`src/rtl/data_memory_responder.sv`:
```
// Wait-state data memory responder: IDLE/WAIT/RESP handshake stalling the processor LATENCY cycles.
// Define DATA_MEM_BOUNDS_CHECK_EN to flag and neutralise accesses at or beyond DEPTH.
module data_memory_responder #(
  parameter int WORD_SIZE = 16,
  parameter int DEPTH     = 256,
  parameter int LATENCY   = 2
) (
  input  logic                 Clock,
  input  logic                 Reset,
  input  logic [WORD_SIZE-1:0] DataAddr,
  input  logic [WORD_SIZE-1:0] DataOut,
  input  logic                 ReadData,
  input  logic                 WriteData,
  output logic [WORD_SIZE-1:0] DataIn,
  output logic                 DataWaitreq,
  output logic                 AddrError
);
  localparam int         ADDR_BITS = $clog2(DEPTH);
  localparam logic [2:0] LAT       = 3'(LATENCY);

  typedef enum logic [1:0] {IDLE, WAIT, RESP} state_t;

  state_t               state, next_state;
  logic [2:0]           count, next_count;
  logic [WORD_SIZE-1:0] read_reg;
  logic [WORD_SIZE-1:0] mem [DEPTH];
  logic [WORD_SIZE-1:0] lookup;
  logic [ADDR_BITS-1:0] index;
  logic                 request;
  logic                 is_read;
  logic                 capture;
  logic                 complete;
  logic                 commit;
  logic                 out_of_range;

  assign request = ReadData | WriteData;
  assign is_read = ReadData & ~WriteData;
  assign index   = DataAddr[ADDR_BITS-1:0];

`ifdef DATA_MEM_BOUNDS_CHECK_EN
  assign out_of_range = ({1'b0, DataAddr} >= (WORD_SIZE+1)'(DEPTH));
  assign lookup       = out_of_range ? WORD_SIZE'(16'hDEAD) : mem[index];

  always_ff @(posedge Clock) begin
    if (Reset)
      AddrError <= 1'b0;
    else if (complete && out_of_range)
      AddrError <= 1'b1;
  end
`else
  logic unused_addr_bits;

  assign out_of_range     = 1'b0;
  assign lookup           = mem[index];
  assign unused_addr_bits = ^DataAddr;
  assign AddrError        = 1'b0;
`endif

  // An access only commits once it completes, and never in a reset cycle.
  assign commit = complete & WriteData & ~out_of_range & ~Reset;

  always_ff @(posedge Clock) begin
    if (Reset) begin
      state    <= IDLE;
      count    <= '0;
      read_reg <= '0;
    end else begin
      state <= next_state;
      count <= next_count;
      if (capture)
        read_reg <= is_read ? lookup : '0;
    end
  end

  always_ff @(posedge Clock) begin
    if (commit)
      mem[index] <= DataOut;
  end

  always_comb begin
    next_state  = state;
    next_count  = count;
    DataWaitreq = 1'b0;
    capture     = 1'b0;
    complete    = 1'b0;
    DataIn      = '0;
    case (state)
      IDLE: begin
        if (request) begin
          if (LATENCY == 0) begin
            complete = 1'b1;
            if (is_read)
              DataIn = lookup;
          end else begin
            DataWaitreq = 1'b1;
            if (LATENCY == 1) begin
              next_state = RESP;
              capture    = 1'b1;
            end else begin
              next_state = WAIT;
              next_count = LAT - 3'd1;
            end
          end
        end
      end
      WAIT: begin
        DataWaitreq = 1'b1;
        if (!request) begin
          next_state = IDLE;
          next_count = '0;
        end else begin
          next_count = count - 3'd1;
          if (count == 3'd1) begin
            next_state = RESP;
            capture    = 1'b1;
          end
        end
      end
      RESP: begin
        complete   = 1'b1;
        next_state = IDLE;
        DataIn     = read_reg;
      end
      default: begin
        next_state = IDLE;
        next_count = '0;
      end
    endcase
  end
endmodule

```
`config.mk`:
```
export PLATFORM = ihp-sg13g2
export DESIGN_NAME = data_memory_responder
export DESIGN_NICKNAME = d
export VERILOG_FILES = /design/src/rtl/data_memory_responder.sv
export SDC_FILE = /design/constraint.sdc
export NUM_CORES = 2
export LEC_CHECK = 0
export BUFFER_PORTS_ARGS = -buffer_cell sg13g2_buf_2
export CORE_UTILIZATION = 55
export CTS_CLUSTER_DIAMETER = 30
export DETAILED_ROUTE_END_ITERATION = 10
export PLACE_DENSITY_LB_ADDON = 0.12
export REMOVE_ABC_BUFFERS = 1
export SLEW_MARGIN = 10
export SYNTH_ARGS = -nofsm -noshare
export SYNTH_HDL_FRONTEND = slang
export SYNTH_SLANG_ARGS = --single-unit
```
`constraint.sdc`:
```
create_clock -name Clock -period 2.62 [get_ports Clock]
set_input_delay 0.131 -clock Clock [delete_from_list [all_inputs] [get_ports Clock]]
set_output_delay 0.131 -clock Clock [all_outputs]
set_load 0.1 [all_outputs]
```
==> results.py <==
metrics = {
    "status": {
        "status": "complete, but fails checks",
        "violations": "max-fanout violations, negative setup slack",
    },
    "timing": {
        "rsz0062_at_grt": "no",
        "fin_setup_tns_ps": -127,
        "finClkSkew_ps": 17.9,
        "period_needed_ps": 2750,
        "slew_violations": 0,
        "setup_slack_ps": -127,
        "setup_viol": 1,
        "hold_violations": 0,
        "max_freq_ghz": 0.364,
        "slew_headroom_pct": 72.8,
        "drv_fanout": 6,
        "fin_crit_sh_pct": 105,
        "worst_pin_slew_ps": 683,
    },
    "worst_setup_path": {
        "cpMostUsedCell": "buf_2",
        "critical_path_class": "primary input to register",
        "cp.required_ps": 3070,
        "crit_family": "simple AND/OR/NAND/NOR gates",
        "critical_path_buf_inv_count": 5,
        "cp_cell_sequence": "dlygate4sd3_1 > buf_2 > nand2_1 > nor3_1 > buf_2 > nand4_1 > nand4_1 > buf_4 > nor3_1 > buf_2 > and4_1 > o21ai_1",
        "critPathLaunchType": "primary input",
        "max_stage_delay_ps": 560,
        "crit_fanout": 7,
        "endpoint_kind": "register",
        "crit_slowest_cell": "nand4_1",
        "arrival_ps": 3200,
    },
    "global_routing": {
        "grt_overflow_total": 0,
        "grt_pass1_vias": 131000,
        "grt.total_usage_pct": 15.7,
        "grt_pass1_wl_um": 1230000,
        "grt_max_degree": 17,
        "antenna_found_initial": 42,
    },
    "logic_synthesis": {
        "avgSynthCellArea_um2": 29.4,
        "yosys_warnings": 1,
        "ys_seq_area_share_pct": 56.5,
        "synthFlopType": "dfrbpq_1",
        "synth_cell_types": 36,
        "ys_seq_elements": 4117,
        "syn_area_um2": 357000,
        "netlist_instances": 12100,
    },
    "detailed_routing": {
        "via_per_inst": 6.19,
        "wl_per_cell_um": 44.7,
        "drtAntennaViolNets": 0,
        "drc": 0,
        "dr.pass1.iters": 5,
        "wl_um": 883000,
        "drtIter0Drc": 7972,
        "route.vias.total": 122000,
    },
    "layout": {
        "nets": 18900,
        "final_cell_mix": "mux2_1, dfrbpq_1, tiehi",
        "final_util_pct": 73.3,
        "drive_above_1_share_pct": 17.4,
        "final_area_um2": 473000,
        "syn_to_final_growth_pct": 32.5,
        "final_common_cell": "mux2_1",
        "fillers": 23300,
        "largest_reg_flops": 4096,
    },
    "placement": {
        "routabilityCongestion": 0.578,
        "dp_hpwl_um": 664000,
        "port_buffers": 44,
        "place_area_um2": 392000,
    },
    "clock_tree": {
        "cts.reportedPaths.clkPinSlew_ps": 20,
        "post_cts_resized": 0,
        "max-clock-path-buffers": 5,
        "clkLatencyLatePin_ps": 580,
        "numCtsBuffers": 1475,
        "h-tree-depth": 8,
        "cts_tree": "done",
        "cts_sinks": 4117,
        "cts_setup_buffers": 0,
        "cts_root_buf": "buf_16",
    },
    "pwr": {
        "p_int_uw": 182000,
        "ir_worst_vdd_uv": 13800,
        "combPwrFrac_pct": 2.6,
        "p_seq_share_pct": 39.4,
        "leakagePower_uw": 15.6,
        "p_per_area_nw_per_um2": 459,
        "pwr-share-clk_pct": 58.0,
        "p_sw_share_pct": 16.2,
        "switchingPower_uw": 35000,
    },
    "floorplanning": {
        "die_w_um": 840,
        "dieArea_um2": 706000,
        "start_util_pct": 55.3,
        "n_tap_cell": 0,
        "core_um2": 645000,
        "ios": 54,
        "rows": 212,
        "fp.dieH_um": 840,
    },
    "worst_hold_path": {
        "hp-class": "primary input to register",
    },
    "job": {
        "maxCapViolations": 0,
    },
}
[power groups by stage]
stage               Clock (uW)  Sequential (uW)  Combinational (uW)
finish                  126000            85400                5630
global route            129000            85400                5950
CTS                     126000            85400                5430
detailed placement           0            86000                5390
global placement             0            86000                5320
floorplan                    0            86000                2590
[cell families after synthesis]
logic type / synth area share, %
other cells: 0.00407
mux: 33.5
buf+inv: 6.92
simple gates: 1.99
compound gates: 1.05
flops: 56.5
[cell usage after synthesis, types with 67 or more instances]
cell / number / area [um2]
mux2_1: 4292 / 77900
dfrbpq_1: 4117 / 202000
mux4_1: 1096 / 41800
buf_1: 506 / 3670
buf_8: 418 / 9860
buf_4: 240 / 3480
nor2_1: 189 / 1370
a22oi_1: 180 / 1950
nand2_1: 170 / 1230
buf_2: 161 / 1460
buf_16: 135 / 6120
o21ai_1: 87 / 789
nand3_1: 86 / 780
nand2_2: 69 / 751
nand2b_1: 67 / 608
[routing by layer]
metal	wire [um]	track usage (%)	vias up
Metal1	-	-	59800
Metal2	438000	36.0	59000
Metal3	399000	26.0	3330
Metal4	41400	1.32	253
Metal5	5050	0.234	-
[stage by stage]
step / hold slack, ps / std cells / worst slack (ps) / total power, uW
after floorplan: 184 / 14800 / -1050 / 88600
after global placement: 305 / 17400 / -352 / 91300
after detailed placement: 301 / 17400 / -345 / 91400
after CTS: 28.6 / 19800 / 199 / 216000
after global routing: 49.1 / 19800 / 24.7 / 220000
final: 217 / 19800 / -127 / 217000
[worst paths after layout]
check | from | end | slack [ps] | cells past startpoint
worst min-delay path | DataOut[7] | mem[98][7] | 220 | 3
worst min register to register | read_reg[6] | read_reg[6] | 310 | 2
worst max-delay path | DataAddr[7] | read_reg[5] | -130 | 12
worst max register to register | state[1] | mem[118][9] | 230 | 10
[final cells by class]
cell class / instances / area (um2) / share of cell area, %
clock inverter: 606 / 4000 / 0.845
tie: 4118 / 29900 / 6.32
sequential: 4117 / 202000 / 42.7
antenna: 15 / 81.6 / 0.0173
inverter: 14 / 78.0 / 0.0165
timing repair buffer: 2601 / 30300 / 6.40
clock buffer: 1755 / 76400 / 16.2
multi-input combinational: 6542 / 130000 / 27.6
[timing repair]
item | in CTS | in global routing
hold buffers | 21 | 0
hold endpoints to repair | 146 | 0
endpoints found under the setup margin | 0 | 0
[worst register-to-register path: cells and delay by family, from the launching register on]
kind | cells | stage delay, ps
simple gates | 5 | 1030
buf+inv | 4 | 830
flops | 1 | 220
mux | 1 | 180
No activity file was read; power rests on OpenSTA's default activity.
